[src/rtl/stats_if.sv]
// Report channel from the statistics producer to its consumer.
// The producer drives the fields and valid. The consumer returns ready.
interface stats_if #(
  parameter int W = 32
);
  logic         report_valid;
  logic         report_ready;
  logic [W-1:0] clk_count;
  logic [W-1:0] instr_count;
  logic [W-1:0] ipc_q;
  logic         overflow;

  modport master (
    output report_valid, clk_count, instr_count, ipc_q, overflow,
    input  report_ready
  );

  modport slave (
    input  report_valid, clk_count, instr_count, ipc_q, overflow,
    output report_ready
  );
endinterface

[src/rtl/stats_reporter.sv]
// End-of-run statistics producer. It counts cycles and retired instructions.
// On halt it divides the two counts to get a fixed-point IPC and offers one report.
//
// state  | meaning
// IDLE   | after reset, waiting for start
// RUN    | program running, counters active
// DIV    | serial divide of (instr << FRAC) by cycles
// REPORT | report offered, waiting for handshake
// DONE   | report taken, fields still readable
module stats_reporter #(
  parameter int W    = 32,
  parameter int FRAC = 16
) (
  input  logic     clk,
  input  logic     rst,
  input  logic     start,
  input  logic     instr_retire,
  input  logic     halt,
  output logic     busy,
  stats_if.master  rpt
);
  localparam int NW = W + FRAC;
  localparam int CW = $clog2(NW + 1);

  typedef enum logic [2:0] {IDLE, RUN, DIV, REPORT, DONE} state_t;

  state_t         state, stateNext;
  logic [W-1:0]   clkCnt, instrCnt, ipcQ;
  logic [W-1:0]   clkNext, instrNext;
  logic           ovf, reportValid, clkSat, instrSat;
  logic [NW-1:0]  numer;
  logic [W-1:0]   rem;
  logic [W:0]     remTrial, remDiff;
  logic           qBit;
  logic [CW-1:0]  divCnt;

  always_ff @(posedge clk) begin
    if (rst) state <= IDLE;
    else     state <= stateNext;
  end

  always_comb begin
    stateNext = state;
    case (state)
      IDLE:    if (start) stateNext = RUN;
      RUN:     if (halt) stateNext = DIV;
      DIV:     if (divCnt == '0) stateNext = REPORT;
      REPORT:  if (rpt.report_ready) stateNext = DONE;
      DONE:    if (start) stateNext = RUN;
      default: stateNext = IDLE;
    endcase
  end

  always_comb begin
    clkSat    = &clkCnt;
    instrSat  = instr_retire & (&instrCnt);
    clkNext   = clkSat ? clkCnt : clkCnt + 1'b1;
    instrNext = (instr_retire && !instrSat) ? instrCnt + 1'b1 : instrCnt;
    remTrial  = {rem, numer[NW-1]};
    remDiff   = remTrial - {1'b0, clkCnt};
    qBit      = ~remDiff[W];
  end

  // Quotient bits shift into numer from the bottom, so numer ends up holding the quotient.
  always_ff @(posedge clk) begin
    if (rst) begin
      clkCnt      <= '0;
      instrCnt    <= '0;
      ipcQ        <= '0;
      ovf         <= 1'b0;
      reportValid <= 1'b0;
      numer       <= '0;
      rem         <= '0;
      divCnt      <= '0;
    end else begin
      case (state)
        IDLE, DONE: begin
          if (start) begin
            clkCnt   <= '0;
            instrCnt <= '0;
            ipcQ     <= '0;
            ovf      <= 1'b0;
          end
        end
        RUN: begin
          clkCnt   <= clkNext;
          instrCnt <= instrNext;
          if (clkSat || instrSat) ovf <= 1'b1;
          if (halt) begin
            numer  <= {instrNext, {FRAC{1'b0}}};
            rem    <= '0;
            divCnt <= CW'(NW);
          end
        end
        DIV: begin
          if (divCnt != '0) begin
            numer  <= {numer[NW-2:0], qBit};
            rem    <= qBit ? remDiff[W-1:0] : remTrial[W-1:0];
            divCnt <= divCnt - 1'b1;
          end else begin
            ipcQ        <= numer[W-1:0];
            reportValid <= 1'b1;
          end
        end
        REPORT: begin
          if (rpt.report_ready) reportValid <= 1'b0;
        end
        default: ;
      endcase
    end
  end

  assign busy             = (state == RUN) || (state == DIV) || (state == REPORT);
  assign rpt.report_valid = reportValid;
  assign rpt.clk_count    = clkCnt;
  assign rpt.instr_count  = instrCnt;
  assign rpt.ipc_q        = ipcQ;
  assign rpt.overflow     = ovf;
endmodule
[src/flat_wrapper.sv]
// flat-port wrapper written by rule: the top's interface ports become plain ports
module stats_reporter_flat 
#(
  parameter int W    = 32,
  parameter int FRAC = 16
)
  (clk, rst, start, instr_retire, halt, busy, rpt_report_valid, rpt_clk_count, rpt_instr_count, rpt_ipc_q, rpt_overflow, rpt_report_ready);
  stats_if #(.W(W)) rpt_i ();
  input  logic clk;
  input  logic rst;
  input  logic start;
  input  logic instr_retire;
  input  logic halt;
  output logic busy;
  output wire logic [$bits(rpt_i.report_valid)-1:0] rpt_report_valid;
  output wire logic [$bits(rpt_i.clk_count)-1:0] rpt_clk_count;
  output wire logic [$bits(rpt_i.instr_count)-1:0] rpt_instr_count;
  output wire logic [$bits(rpt_i.ipc_q)-1:0] rpt_ipc_q;
  output wire logic [$bits(rpt_i.overflow)-1:0] rpt_overflow;
  input wire logic [$bits(rpt_i.report_ready)-1:0] rpt_report_ready;
  assign rpt_report_valid = rpt_i.report_valid;
  assign rpt_clk_count = rpt_i.clk_count;
  assign rpt_instr_count = rpt_i.instr_count;
  assign rpt_ipc_q = rpt_i.ipc_q;
  assign rpt_overflow = rpt_i.overflow;
  assign rpt_i.report_ready = rpt_report_ready;
  stats_reporter #(.W(W), .FRAC(FRAC)) u_core (.clk(clk), .rst(rst), .start(start), .instr_retire(instr_retire), .halt(halt), .busy(busy), .rpt(rpt_i));
endmodule
[config.mk]
export PLATFORM = ihp-sg13g2
export DESIGN_NAME = stats_reporter_flat
export DESIGN_NICKNAME = d
export VERILOG_FILES = /design/src/rtl/stats_if.sv /design/src/rtl/stats_reporter.sv /design/src/flat_wrapper.sv
export SDC_FILE = /design/constraint.sdc
export NUM_CORES = 1
export LEC_CHECK = 0
export BUFFER_PORTS_ARGS = -buffer_cell sg13g2_buf_2
export CORE_ASPECT_RATIO = 1.5
export CORE_MARGIN = 20
export CORE_UTILIZATION = 55
export DETAILED_ROUTE_END_ITERATION = 6
export GPL_TIMING_DRIVEN = 0
export PLACE_DENSITY = 0.8
export SLEW_MARGIN = 10
export SYNTH_ARGS = -nofsm -noshare
export SYNTH_HDL_FRONTEND = slang
export SYNTH_SLANG_ARGS = --single-unit
[constraint.sdc]
create_clock -name clk -period 2.5 [get_ports clk]
set_input_delay 0.375 -clock clk [delete_from_list [all_inputs] [get_ports clk]]
set_output_delay 0.375 -clock clk [all_outputs]
set_load 0.01 [all_outputs]
Word level (Yosys, flattened, before mapping)
Cells that the tools add are included.
- bitwise gates (word level): 2
- shift operators: 0
- multipliers: 0
- $add $sub $neg: 4
- reductions and logical operators: 22
- multiplexer cells: 28
- equal/unequal tests: 12
- $lt $le $gt $ge: 0
- divide/modulo/power cells: 0
- operators with widths (kind ; count):
    one-hot mux 32 bit (2 select lines) ; 4
    two-way mux 32 bit ; 7
    two-way mux 48 bit ; 2
    one-hot mux 48 bit (2 select lines) ; 1
    adder 32 x 1 -> 32 bit, second input constant ; 2
    AND reduction 32 bit ; 2
    subtractor 33 x 32 -> 33 bit ; 1
    AND reduction 3 bit ; 5
    two-way mux 3 bit ; 4
    two-way mux 6 bit ; 2
    one-hot mux 3 bit (4 select lines) ; 1
    one-hot mux 6 bit (2 select lines) ; 1
    inequality test 2 x 1 -> 1 bit, second input constant ; 4
    inequality test 2 bit, second input constant ; 4
    nonzero test 2 bit ; 4
    equality test 3 x 2 -> 1 bit, second input constant ; 2
    logical NOT 6 bit ; 1
    nonzero test 6 bit ; 1
    subtractor 6 x 1 -> 6 bit, second input constant ; 1
    two-way mux 1 bit ; 4
    one-hot mux 1 bit (2 select lines) ; 2
    AND reduction 4 bit ; 1
    equality test 3 x 1 -> 1 bit, second input constant ; 1
    equality test 3 bit, second input constant ; 1
    8 further kinds ; 10
- input bits: 6
- latch bits: 0
- register bits after elaboration: 187
- memory bits (read-only): 0
- logic and storage cells: 77
- output and inout port bits: 99
- memory bits (writable): 0
- memories: 0

Logic depth before layout (Yosys ltp)
Gate-level depths: netlist of the first run.
- depth after elaboration: 7
- depth in mapped cells: 18
- depth with buffers taken out: 13

Least setup slack after synthesis of the first run
OpenSTA, ideal clock, no wires.
- kind: reg2reg
- start: register u_core.clkCnt[5] (netlist: u_core.rpt.clk_count[5])
- end: register u_core.rem[25]
- stages on the path, launching flop included: 19
- data arrival time: 2259 ps
- setup time: 126 ps
- required time: 2374 ps
- buffers on the path: 5
- clock period less this slack: 2385 ps
- slack: 115 ps
- cells stage by stage: dfrbpq_1 > buf_8 > nor2b_1 > or4_1 > nor3_2 > or4_1 > and3_2 > o21ai_1 > buf_2 > a221oi_1 > buf_4 > nor3_1 > nor3_1 > mux2_1 > buf_8 > buf_16 > nor4_2 > xnor2_1 > o21ai_1
- word-level cells in the longest chain between the ends: 4
- RTL lines (what ; line ; RTL):
    start, declared ; stats_reporter.sv:28 ; logic [W-1:0] clkCnt, instrCnt, ipcQ;
    start signal, assigned ; stats_reporter.sv:86 ; clkCnt <= clkNext;
    subtractor 33 x 32 -> 33 bit ; stats_reporter.sv:60 ; remDiff = remTrial - {1'b0, clkCnt};
    two-way mux 32 bit ; stats_reporter.sv:98 ; rem <= qBit ? remDiff[W-1:0] : remTrial[W-1:0];
    two-way mux 32 bit ; stats_reporter.sv:96 ; if (divCnt != '0) begin
    one-hot mux 32 bit (2 select lines) ; stats_reporter.sv:76 ; case (state)
    end signal, assigned ; stats_reporter.sv:98 ;
    end, declared ; stats_reporter.sv:32 ; logic [W-1:0] rem;
Every way passes these cells. The select of a mux whose other input is x is not followed.
A chain may end at the register's enable or synchronous reset.

Worst setup path after layout of the first run
- start: register u_core.clkCnt[1] (netlist: u_core.rpt.clk_count[1])
- end: register u_core.rem[9]
Same word-level chain as after synthesis.

==> impl_results.md, run 1 <==
* CTS Sinks at 187
* Synth Flop Type: dfrbpq_1
* IO buf count at 103
* H-tree levels at 5
* CP peak stage delay at 0.22 ns
* WP data arrival at 2.89 ns
* Core ar. at 36300 um^2
* Global placement routability congestion at 0.5139
* Gr ovfl total at 0
* Top post-synthesis cells by count: dfrbpq_1 (187), nor2_1 (176), nand2_1 (162)
* Pwr dens at 309.5 nW/um^2
* Most Frequent Cell on Critical Path: buf_1
* #FFs+latches synth at 187
* Layout area overhead at 25.10%
* Layout Cell Area excl Fill at 25680 um^2
* R2r worst-path depth at 27
* Die height at 276.6 um
* Metal3 WL at 17.94 mm
* TritonRoute pass-1 iters at 5
* Drt initial violations at 927
* Final Max Tran Viols at 0
* Register area at 9183 um^2
* Startpoint Class: register
* Via count at 11320
* CP max FO at 7
* WHS at 0.2306 ns
* Initial antenna violation count at 0
* Die width at 197.8 um
* Die ar. at 54710 um^2
* Post-Syn Area at 20530 um^2
* Layout Nets at 1858
* Final hold violation count at 0
* DR top layer: Metal5
* Avg WL per Cell at 25.80 um
* Global Route Usage Sum at 0.1137
* Final WL at 47.86 mm
* Synth unique cells at 37
* HP Start: rpt_report_ready
* Via density at 6.105
* Multi-input gate area at 9996 um^2
* Leakage at 818.5 nW
* Clock Skew at 0.006180 ns
* Setup_tns at -1.369 ns
* Max_cap viols at 0
* Tapcells at 0
* Maximum clock rate at 377.9 MHz
* Initial Util at 0.5656
* First-pass GRT wire length at 71.96 mm
* Max-slew headroom at 0.8618
* Clock slew at reported path FFs at 0.03 ns
* Post-Synthesis Cells at 1374
* Failing checks: fanout limit, setup timing
* Ant diodes at 0
* Max-fanout violation count at 1
* Fin crit share at 1.058
* CTS Buffer Depth at 3
* Synth top area share at 0.4462
* Largest net degree at the start of global routing at 17
* Dpl hpwl at 36.08 mm
* Worst Tran Pin Value at 0.3466 ns
* Setup CP Type: register to register
* Tmin final at 2.646 ns
* Routed wl Metal4 at 4.460 mm
* I/O pin cnt at 105
* Slowest stage cell, crit path: a221oi_1
* CP endpoint kind: register
* CTS tree: built
* Clock latency on the worst-skew pair at 0.38 ns
* Setup violators final at 29
* Root Driver: buf_8
* Synth top area cells: dfrbpq_1 (45%), nor2_1 (6.2%), nand2_1 (5.7%), xnor2_1 (5.4%), o21ai_1 (5.3%)
* Hold path cells at 3
* WP data required at 2.75 ns
* Final worst slack at -0.1459 ns
* Synthesized area per cell at 14.94 um^2
* DRT antenna net count at 0
* Worst vdd ir at 0.005496 V
* Synth area leader: dfrbpq_1
* Metal2 wire length at 25.43 mm
* Proportion of layout cells with a drive suffix above 1 at 0.1488
* Hold Path End: u_core.state[2]$_SDFFE_PP0P_
* Final Power at 7.948 mW
* Hold Path Class: primary input to register
* DRC errors left at 0
* Fin cells at 1855
* Synth warn at 1
* R2R Path End: u_core.rem[9]$_SDFFE_PP0P_
* Flop-to-flop setup slack at -0.15 ns
* Num rows at 61
* Status: complete, but fails checks
* TritonCTS Buffers at 49
* RSZ-0062 raised after global routing: true
* Layout fillers at 1719
* Inst Count DP at 1734
* Worst reg2reg startpoint: u_core.rpt.clk_count[1]$_SDFFE_PP0P_
* Placement Cell Area at 23330 um^2
* Post-synthesis sequential area ratio at 0.4462
* Top-count cell post-synth: dfrbpq_1
* Vias in the first global route at 10580
## worst max-delay path: cells and delay by family (launching register included)
family          cells  cell delay [ns]
compound gates      2             0.30
xor+xnor            2             0.24
buf+inv            15             1.04
flops               1             0.19
simple gates        8             0.73
## per-stage QoR
stage          setup WS [ns]  utilization
3_3_place_gp         -0.2364       0.6285
6_report             -0.1459       0.7075
2_1_floorplan         0.1148            -
4_1_cts             -0.04613       0.6946
3_5_place_dp         -0.6523       0.6427
5_1_grt              -0.3114       0.7075
## cell type report
type	instances	area share
buffer	133	0.04945
clock buffer	49	0.05856
clock inverter	5	0.001060
inverter	30	0.006358
multi-input combinational	1019	0.3892
sequential	187	0.3575
tie	187	0.05284
timing repair buffer	245	0.08505
## worst max-delay path by stage
stage,end,startpoint,cells past startpoint,slack (ns)
after floorplan,u_core.rem[25]$_SDFFE_PP0P_,u_core.rpt.clk_count[5]$_SDFFE_PP0P_,18,0.11
after global placement,u_core.rem[25]$_SDFFE_PP0P_,u_core.rpt.clk_count[5]$_SDFFE_PP0P_,18,-0.24
after detailed placement,u_core.rem[25]$_SDFFE_PP0P_,u_core.rpt.clk_count[4]$_SDFFE_PP0P_,20,-0.65
after CTS,u_core.rem[20]$_SDFFE_PP0P_,u_core.rpt.clk_count[4]$_SDFFE_PP0P_,19,-0.05
after global routing,u_core.rem[9]$_SDFFE_PP0P_,u_core.rpt.clk_count[1]$_SDFFE_PP0P_,27,-0.31
final,u_core.rem[9]$_SDFFE_PP0P_,u_core.rpt.clk_count[1]$_SDFFE_PP0P_,27,-0.15
## power breakdown
part | switching [mW] | total (mW) | internal [mW]
sequential | 0.0113 | 4.09 | 4.08
clock | 0.950 | 2.86 | 1.91
combinational | 0.589 | 0.999 | 0.409
total | 1.55 | 7.95 | 6.40
## timing repair
item / 4_1_cts / 5_1_grt
endpoints found under the setup margin: 53 / 66
hold buffers: 0 / 0
resized for setup: 40 / 29
pin swaps: 33 / 57
setup buffers: 24 / 48
## logic make-up after synthesis
group	count (synthesis)	share of synthesized area
AOI/OAI and AO/OA	318	0.1518
DFF	187	0.4462
buffers and inverters	167	0.07168
xor gates and xnor gates	93	0.06576
and+or+nand+nor	599	0.2562
muxes	9	0.007954
other	1	0.0003535
## metal layers
layer	up-vias	GRT usage
Metal5	-	0
Metal2	5136	0.3163
Metal1	5569	-
Metal3	613	0.1511
Metal4	6	0.006611
## cells in the final DEF (no fill, tap or decap), types with 7 or more instances in the layout
cell type	instances
dfrbpq_1	175
nor4_2	8
buf_1	225
nor4_1	9
tiehi	187
nor3_2	33
nand2_1	161
nor2b_1	34
xor2_1	16
nand4_1	16
nor3_1	29
buf_2	125
dfrbpq_2	12
buf_4	9
nor2_1	174
nand3b_1	7
inv_1	35
nand2b_1	35
buf_16	21
and2_1	26
o21ai_1	121
a22oi_1	79
xnor2_1	77
nand3_1	30
a21oi_1	96
buf_8	47
a21o_1	16
nor2b_2	9
mux2_1	9
## sequential cells by signal, indices dropped and copies added, names as in the netlist
register / count
u_core.divCnt: 6
u_core.numer: 48
u_core.rem: 32
u_core.rpt.clk_count: 32
u_core.rpt.instr_count: 32
u_core.rpt.ipc_q: 32
u_core.rpt.overflow: 1
u_core.rpt.report_valid: 1
u_core.state: 3
No activity file was read; power rests on OpenSTA's default activity.
==> run 2, diff against run 1 <==
--- a/config.mk
+++ b/config.mk
@@ -12,6 +12,7 @@
 export DETAILED_ROUTE_END_ITERATION = 6
 export GPL_TIMING_DRIVEN = 0
 export PLACE_DENSITY = 0.8
+export SETUP_SLACK_MARGIN = 0.4
 export SLEW_MARGIN = 10
 export SYNTH_ARGS = -nofsm -noshare
 export SYNTH_HDL_FRONTEND = slang
==> run 2 against run 1 <==
  * The flow still finishes with violations (fanout limit, setup timing)
  * Global-route usage is 0.13 points lower
  * Register-to-register slack barely moved
  * Critical endpoint is now u_core.rem[11]$_SDFFE_PP0P_
  * Fmax is essentially flat
==> impl_results.md, run 2 (same netlist as run 1, synthesis figures left out) <==
* Metal3 WL at 18.08 mm (+0.77%)
* WP data required at 2.75 ns (about the same)
* Most common cell after layout, fill and taps aside: buf_1
* Avg WL per Cell at 25.90 um (+0.38%)
* R2R Path End: u_core.rem[11]$_SDFFE_PP0P_
* Metal2 wire length at 26.40 mm (+3.8%)
* Flop-to-flop setup slack at -0.14 ns (about the same)
* Final Max Tran Viols at 0 (unchanged)
* R2r worst-path depth at 20 (-26%)
* Most Frequent Cell on Critical Path: buf_16
* Pwr dens at 308.8 nW/um^2 (-0.21%)
* Setup violators final at 28 (-3.4%)
* DRC errors left at 0 (unchanged)
* Slowest stage cell, crit path: mux2_1
* Largest net degree at the start of global routing at 17 (unchanged)
* CTS tree: built
* Routed wl Metal4 at 3.146 mm (-29%)
* Num rows at 61 (unchanged)
* RSZ-0062 raised after global routing: true
* Startpoint Class: register
* Inst Count DP at 1734 (unchanged)
* Max FFs per register at 48 (unchanged)
* Root Driver: buf_8
* Initial antenna violation count at 0 (unchanged)
* TritonRoute pass-1 iters at 5 (unchanged)
* Tapcells at 0 (unchanged)
* Ant diodes at 0 (unchanged)
* Maximum clock rate at 378.3 MHz (about the same)
* TritonCTS Buffers at 49 (unchanged)
* Clock slew at reported path FFs at 0.03 ns (about the same)
* Global Route Usage Sum at 0.1124 (-0.001296)
* Gr ovfl total at 0 (unchanged)
* Hold path cells at 3 (unchanged)
* Global placement routability congestion at 0.5339 (+3.9%)
* Max-fanout violation count at 1 (unchanged)
* Most frequent cells in the layout: buf_1 (193), tiehi (187), dfrbpq_1 (174)
* Status: complete, but fails checks
* Final worst slack at -0.1434 ns (+0.002552 ns)
* Initial Util at 0.5656 (unchanged)
* Fin crit share at 1.057 (about the same)
* CP peak stage delay at 0.20 ns (-0.02 ns)
* Setup_tns at -2.716 ns (-1.348 ns)
* Placement Cell Area at 23400 um^2 (+0.28%)
* Worst Tran Pin Value at 0.3362 ns (-0.01046 ns)
* DRT antenna net count at 0 (unchanged)
* Via density at 6.089 (-0.26%)
* Clock Skew at 0.01556 ns (+0.009381 ns)
* Die height at 276.6 um (unchanged)
* Clock latency on the worst-skew pair at 0.38 ns (about the same)
* Core ar. at 36300 um^2 (unchanged)
* CTS Buffer Depth at 3 (unchanged)
* Hold Path End: u_core.divCnt[5]$_SDFFE_PP0P_
* Dpl hpwl at 35.67 mm (-1.1%)
* I/O pin cnt at 105 (unchanged)
* CTS Sinks at 187 (unchanged)
* HP Start: halt
* Max-slew headroom at 0.8659 (+0.004170)
* WP data arrival at 2.89 ns (about the same)
* Final WL at 47.68 mm (-0.38%)
* Die ar. at 54710 um^2 (unchanged)
* Final hold violation count at 0 (unchanged)
* Layout fillers at 1710 (-0.52%)
* Layout Cell Area excl Fill at 25810 um^2 (+0.48%)
* CP endpoint kind: register
* Worst-path cell chain: buf_8 -> buf_16 -> nand2b_1 -> a21o_1 -> a221oi_1 -> or4_1 -> and3_2 -> o21ai_1 -> buf_2 -> a221oi_1 -> buf_4 -> nor3_2 -> nor3_2 -> mux2_1 -> buf_8 -> buf_16 -> buf_16 -> nor4_2 -> xnor2_1 -> o21ai_1
* Layout area overhead at 25.70%
* Worst reg2reg startpoint: u_core.rpt.clk_count[4]$_SDFFE_PP0P_
* CP max FO at 7 (unchanged)
* Failing checks: fanout limit, setup timing
* Tmin final at 2.643 ns (-0.002552 ns)
* H-tree levels at 5 (unchanged)
* Max_cap viols at 0 (unchanged)
* First-pass GRT wire length at 71.03 mm (-1.3%)
* Leakage at 816.6 nW (-0.24%)
* Setup CP Type: register to register
* Place WS at -0.4196 ns (+0.2327 ns)
* Proportion of layout cells with a drive suffix above 1 at 0.1651 (+0.01634)
* Fin cells at 1841 (-0.75%)
* Die width at 197.8 um (unchanged)
* Drt initial violations at 711 (-23%)
* Layout Nets at 1842 (-0.86%)
* Vias in the first global route at 10250 (-3.1%)
* Worst vdd ir at 0.004047 V (-26%)
* Crit path launch: u_core.rpt.clk_count[4]$_SDFFE_PP0P_
* Via count at 11210 (-1.0%)
* Reg with most FFs: u_core.numer
* Hold Path Class: primary input to register
* IO buf count at 103 (unchanged)
[run 2: changes by cell type in the layout (fill, tap and decap cells not counted), sizes merged]
cell  previous run  this run
buf            427       413
[run 2: critical path: cells and delay by family (launching register included)]
kind | cells | cell delay (ns)
multiplexers | 1 | 0.20
XOR/XNOR | 1 | 0.14
AND/OR/NAND/NOR | 6 | 0.70
buffers and inverters | 7 | 0.63
AO/OA/AOI/OAI | 5 | 0.64
flip-flops | 1 | 0.19
[run 2: worst max path at each step]
stage | endpoint | slack (ns) | cells after the start
2_1_floorplan | u_core.rem[25]$_SDFFE_PP0P_ | 0.28 | 18
3_3_place_gp | u_core.rem[25]$_SDFFE_PP0P_ | -0.0005 | 18
3_5_place_dp | u_core.rem[8]$_SDFFE_PP0P_ | -0.42 | 20
4_1_cts | u_core.rem[8]$_SDFFE_PP0P_ | -0.1 | 20
5_1_grt | u_core.rem[11]$_SDFFE_PP0P_ | -0.29 | 20
6_report | u_core.rem[11]$_SDFFE_PP0P_ | -0.14 | 20
[run 2: cell type report]
class / instances / area (um^2) / area share
flip-flops and latches: 187 / 9184 / 0.3559
multi-input cells: 1019 / 10060 / 0.3897
repair buffers: 225 / 2081 / 0.08064
clock inverters: 5 / 27.22 / 0.001055
inverters: 30 / 163.3 / 0.006327
tie cells: 187 / 1357 / 0.05259
plain buffers: 137 / 1419 / 0.05498
clock buffers: 51 / 1519 / 0.05884
[run 2: stage by stage]
step | power (mW) | util | hold slack [ns]
global route | 8.187 | 0.7109 | 0.1798
detailed placement | 4.980 | 0.6445 | 0.2878
CTS | 7.939 | 0.7011 | 0.2069
floorplan | 4.724 | - | 0.2729
global placement | 4.914 | 0.6303 | 0.2812
finish | 7.969 | 0.7109 | 0.2336
[run 2: what timing repair did]
item                                    in CTS  in global routing
endpoints found under the setup margin      82                115
setup buffers                               27                 23
pin swaps                                   48                 26
hold buffers                                 0                  0
resized for setup                           49                 36
[run 2: power by group]
group / switching (mW) / internal, mW / total, mW
combinational: 0.588 / 0.408 / 0.996
clock: 0.964 / 1.91 / 2.88
sequential: 0.0116 / 4.08 / 4.09
total: 1.56 / 6.41 / 7.97
[run 2: per-layer routing]
layer,track usage,share of wire,up-vias
Metal5,0,0.0013,-
Metal4,0.005563,0.066,4
Metal3,0.1514,0.38,477
Metal2,0.3111,0.55,5192
Metal1,-,-,5536
==> run 3, diff against run 2 <==
--- a/config.mk
+++ b/config.mk
@@ -11,7 +11,7 @@
 export CORE_UTILIZATION = 55
 export DETAILED_ROUTE_END_ITERATION = 6
 export GPL_TIMING_DRIVEN = 0
-export PLACE_DENSITY = 0.8
+export PLACE_DENSITY = 0.79
 export SETUP_SLACK_MARGIN = 0.4
 export SLEW_MARGIN = 10
 export SYNTH_ARGS = -nofsm -noshare
==> run 3 against run 2 <==
  * The run still ends with fanout limit, setup timing unresolved
  * Total power rose by 0.88%
  * Wire length grew 3.3%
  * Clock power about the same
  * Critical path type unchanged
  * Critical path depth rose by 1
  * Flip-flop and latch count unchanged
  * Final area grew 1.4%
  * Largest cell class unchanged
==> impl_results.md, run 3 (same netlist as run 1, synthesis figures left out) <==
* CP endpoint kind: register
* Max-fanout violation count at 1 (unchanged)
* Slowest stage cell, crit path: mux2_1
* Startpoint Class: register
* R2R Path End: u_core.rem[0]$_SDFFE_PP0P_
* Fin crit share at 1.095 (+0.03725)
* Layout Utilization at 0.7209 (+0.009946)
* Die ar. at 54710 um^2 (unchanged)
* WP data arrival at 2.97 ns (+0.08 ns)
* Gr ovfl total at 0 (unchanged)
* CTS tree: built
* Drt initial violations at 989 (+39%)
* DRC errors left at 0 (unchanged)
* Initial Util at 0.5656 (unchanged)
* Maximum clock rate at 365.4 MHz (-3.4%)
* Setup_tns at -4.293 ns (-1.576 ns)
* Setup CP Type: register to register
* Global placement routability congestion at 0.5284 (-1.0%)
* Clock latency on the worst-skew pair at 0.37 ns (about the same)
* Layout area overhead at 27.46%
* Worst vdd ir at 0.005916 V (+46%)
* H-tree levels at 5 (unchanged)
* Hold Path Class: primary input to register
* CTS Sinks at 187 (unchanged)
* DRT antenna net count at 0 (unchanged)
* Max FFs per register at 48 (unchanged)
* Setup violators final at 32 (+14%)
* Max-slew headroom at 0.8510 (-0.01492)
* Clock Skew at 0.006264 ns (-0.009297 ns)
* IO buf count at 103 (unchanged)
* Most frequent cells in the layout: buf_1 (204), tiehi (187), dfrbpq_1 (176)
* Leakage at 803.3 nW (-1.6%)
* Final Power at 8.039 mW (+0.88%)
* Avg WL per Cell at 26.49 um (+2.3%)
* Layout Nets at 1860 (+0.98%)
* Metal3 WL at 17.97 mm (-0.60%)
* Max_cap viols at 0 (unchanged)
* DR top layer: Metal5
* Status: complete, but fails checks
* CP peak stage delay at 0.21 ns (about the same)
* First-pass GRT wire length at 72.48 mm (+2.0%)
* Setup crit end: u_core.rem[0]$_SDFFE_PP0P_
* Root Driver: buf_8
* Tapcells at 0 (unchanged)
* Final worst slack at -0.2365 ns (-0.09312 ns)
* Crit path launch: u_core.rpt.clk_count[4]$_SDFFE_PP0P_
* Vias in the first global route at 10360 (+1.0%)
* R2r worst-path depth at 21 (+5.0%)
* Num rows at 61 (unchanged)
* Worst Tran Pin Value at 0.3736 ns (+0.03740 ns)
* WHS at 0.2346 ns (+0.0009520 ns)
* Most common cell after layout, fill and taps aside: buf_1
* Largest net degree at the start of global routing at 17 (unchanged)
* CTS Buffer Depth at 3 (unchanged)
* Metal2 wire length at 26.07 mm (-1.2%)
* Die width at 197.8 um (unchanged)
* WP data required at 2.74 ns (about the same)
* Proportion of layout cells with a drive suffix above 1 at 0.1711 (+0.005932)
* Dpl hpwl at 36.38 mm (+2.0%)
* Tmin final at 2.736 ns (+0.09312 ns)
* Pwr dens at 307.2 nW/um^2 (-0.52%)
* Initial antenna violation count at 0 (unchanged)
* Final WL at 49.24 mm (+3.3%)
* Routed wl Metal4 at 5.170 mm (+64%)
* Core ar. at 36300 um^2 (unchanged)
* Final Max Tran Viols at 0 (unchanged)
* Crit. path cell count at 21 (+5.0%)
* Flop-to-flop setup slack at -0.24 ns (-0.09 ns)
* Die height at 276.6 um (unchanged)
* Ant diodes at 0 (unchanged)
* CP delay by family, top: buffers and inverters
* CP max FO at 8 (+1)
* Failing checks: fanout limit, setup timing
* RSZ-0062 raised after global routing: true
* Final hold violation count at 0 (unchanged)
* TritonRoute pass-1 iters at 5 (unchanged)
* Reg with most FFs: u_core.numer
* Bufs and invs on worst path at 8 (+1)
* Via density at 6.080 (-0.14%)
* Hold buffer count at CTS at 0 (unchanged)
* Via count at 11300 (+0.84%)
* Clock slew at reported path FFs at 0.03 ns (about the same)
* I/O pin cnt at 105 (unchanged)
* Global Route Usage Sum at 0.1148 (+0.002379)
* Worst reg2reg startpoint: u_core.rpt.clk_count[4]$_SDFFE_PP0P_
* Worst-path cell chain: buf_8 -> buf_16 -> nand2b_1 -> a21o_1 -> a221oi_1 -> or4_1 -> and3_2 -> o21ai_1 -> buf_2 -> a221oi_1 -> buf_4 -> nor3_2 -> nor3_2 -> mux2_1 -> buf_8 -> buf_2 -> buf_16 -> buf_16 -> nor3_2 -> xnor2_1 -> o21ai_1
* TritonCTS Buffers at 49 (unchanged)
run 3: changes by cell type in the layout (fill, tap and decap cells not counted), sizes merged:
cell  previous run  this run
buf            413       431
run 3: worst min path at each step:
stage               slack (ns)  cells after the start                       endpoint                     startpoint
CTS                       0.21                      3   u_core.state[2]$_SDFFE_PP0P_               rpt_report_ready
detailed placement        0.28                      2  u_core.numer[38]$_SDFFE_PP0P_  u_core.numer[38]$_SDFFE_PP0P_
finish                    0.23                      3   u_core.state[2]$_SDFFE_PP0P_               rpt_report_ready
global route              0.22                      3  u_core.divCnt[5]$_SDFFE_PP0P_                           halt
global placement          0.28                      2  u_core.numer[33]$_SDFFE_PP0P_  u_core.numer[33]$_SDFFE_PP0P_
floorplan                 0.27                      2  u_core.numer[41]$_SDFFE_PP0P_  u_core.numer[41]$_SDFFE_PP0P_
run 3: routing by layer:
layer	track usage	vias up
Metal5	0	-
Metal2	0.3212	5096
Metal3	0.1474	616
Metal4	0.01145	8
Metal1	-	5583
run 3: worst min-delay path: cells and delay by family:
| family | cells | cell delay [ns] |
|---|---|---|
| buffers and inverters | 1 | 0.07 |
| AO/OA/AOI/OAI | 1 | 0.07 |
| AND/OR/NAND/NOR | 1 | 0.06 |
run 3: stage by stage:
step	instances	cell area [um^2]	setup WS [ns]
5_1_grt	1859	26170	-0.3631
6_report	1859	26170	-0.2365
3_5_place_dp	1734	23400	-0.4121
3_3_place_gp	1663	22880	-0.01638
2_1_floorplan	1560	21950	0.2805
4_1_cts	1823	25550	-0.1922
run 3: power breakdown:
group	internal, mW	switching [mW]
clock	1.91	0.969
sequential	4.08	0.0116
combinational	0.457	0.604
total	6.45	1.58
run 3: cell type report:
type                    instances  area [um^2]
inverters                      30        163.3
flip-flops and latches        187         9181
repair buffers                243         2342
tie cells                     187         1357
plain buffers                 137         1471
fillers                      1659        10130
clock buffers                  51         1519
multi-input cells            1019        10110
clock inverters                 5        27.22
run 3: timing repair:
item / CTS / global route
endpoints found under the setup margin: 103 / 107
gates resized for setup: 59 / 51
setup buffers: 33 / 35
pin swaps: 56 / 50
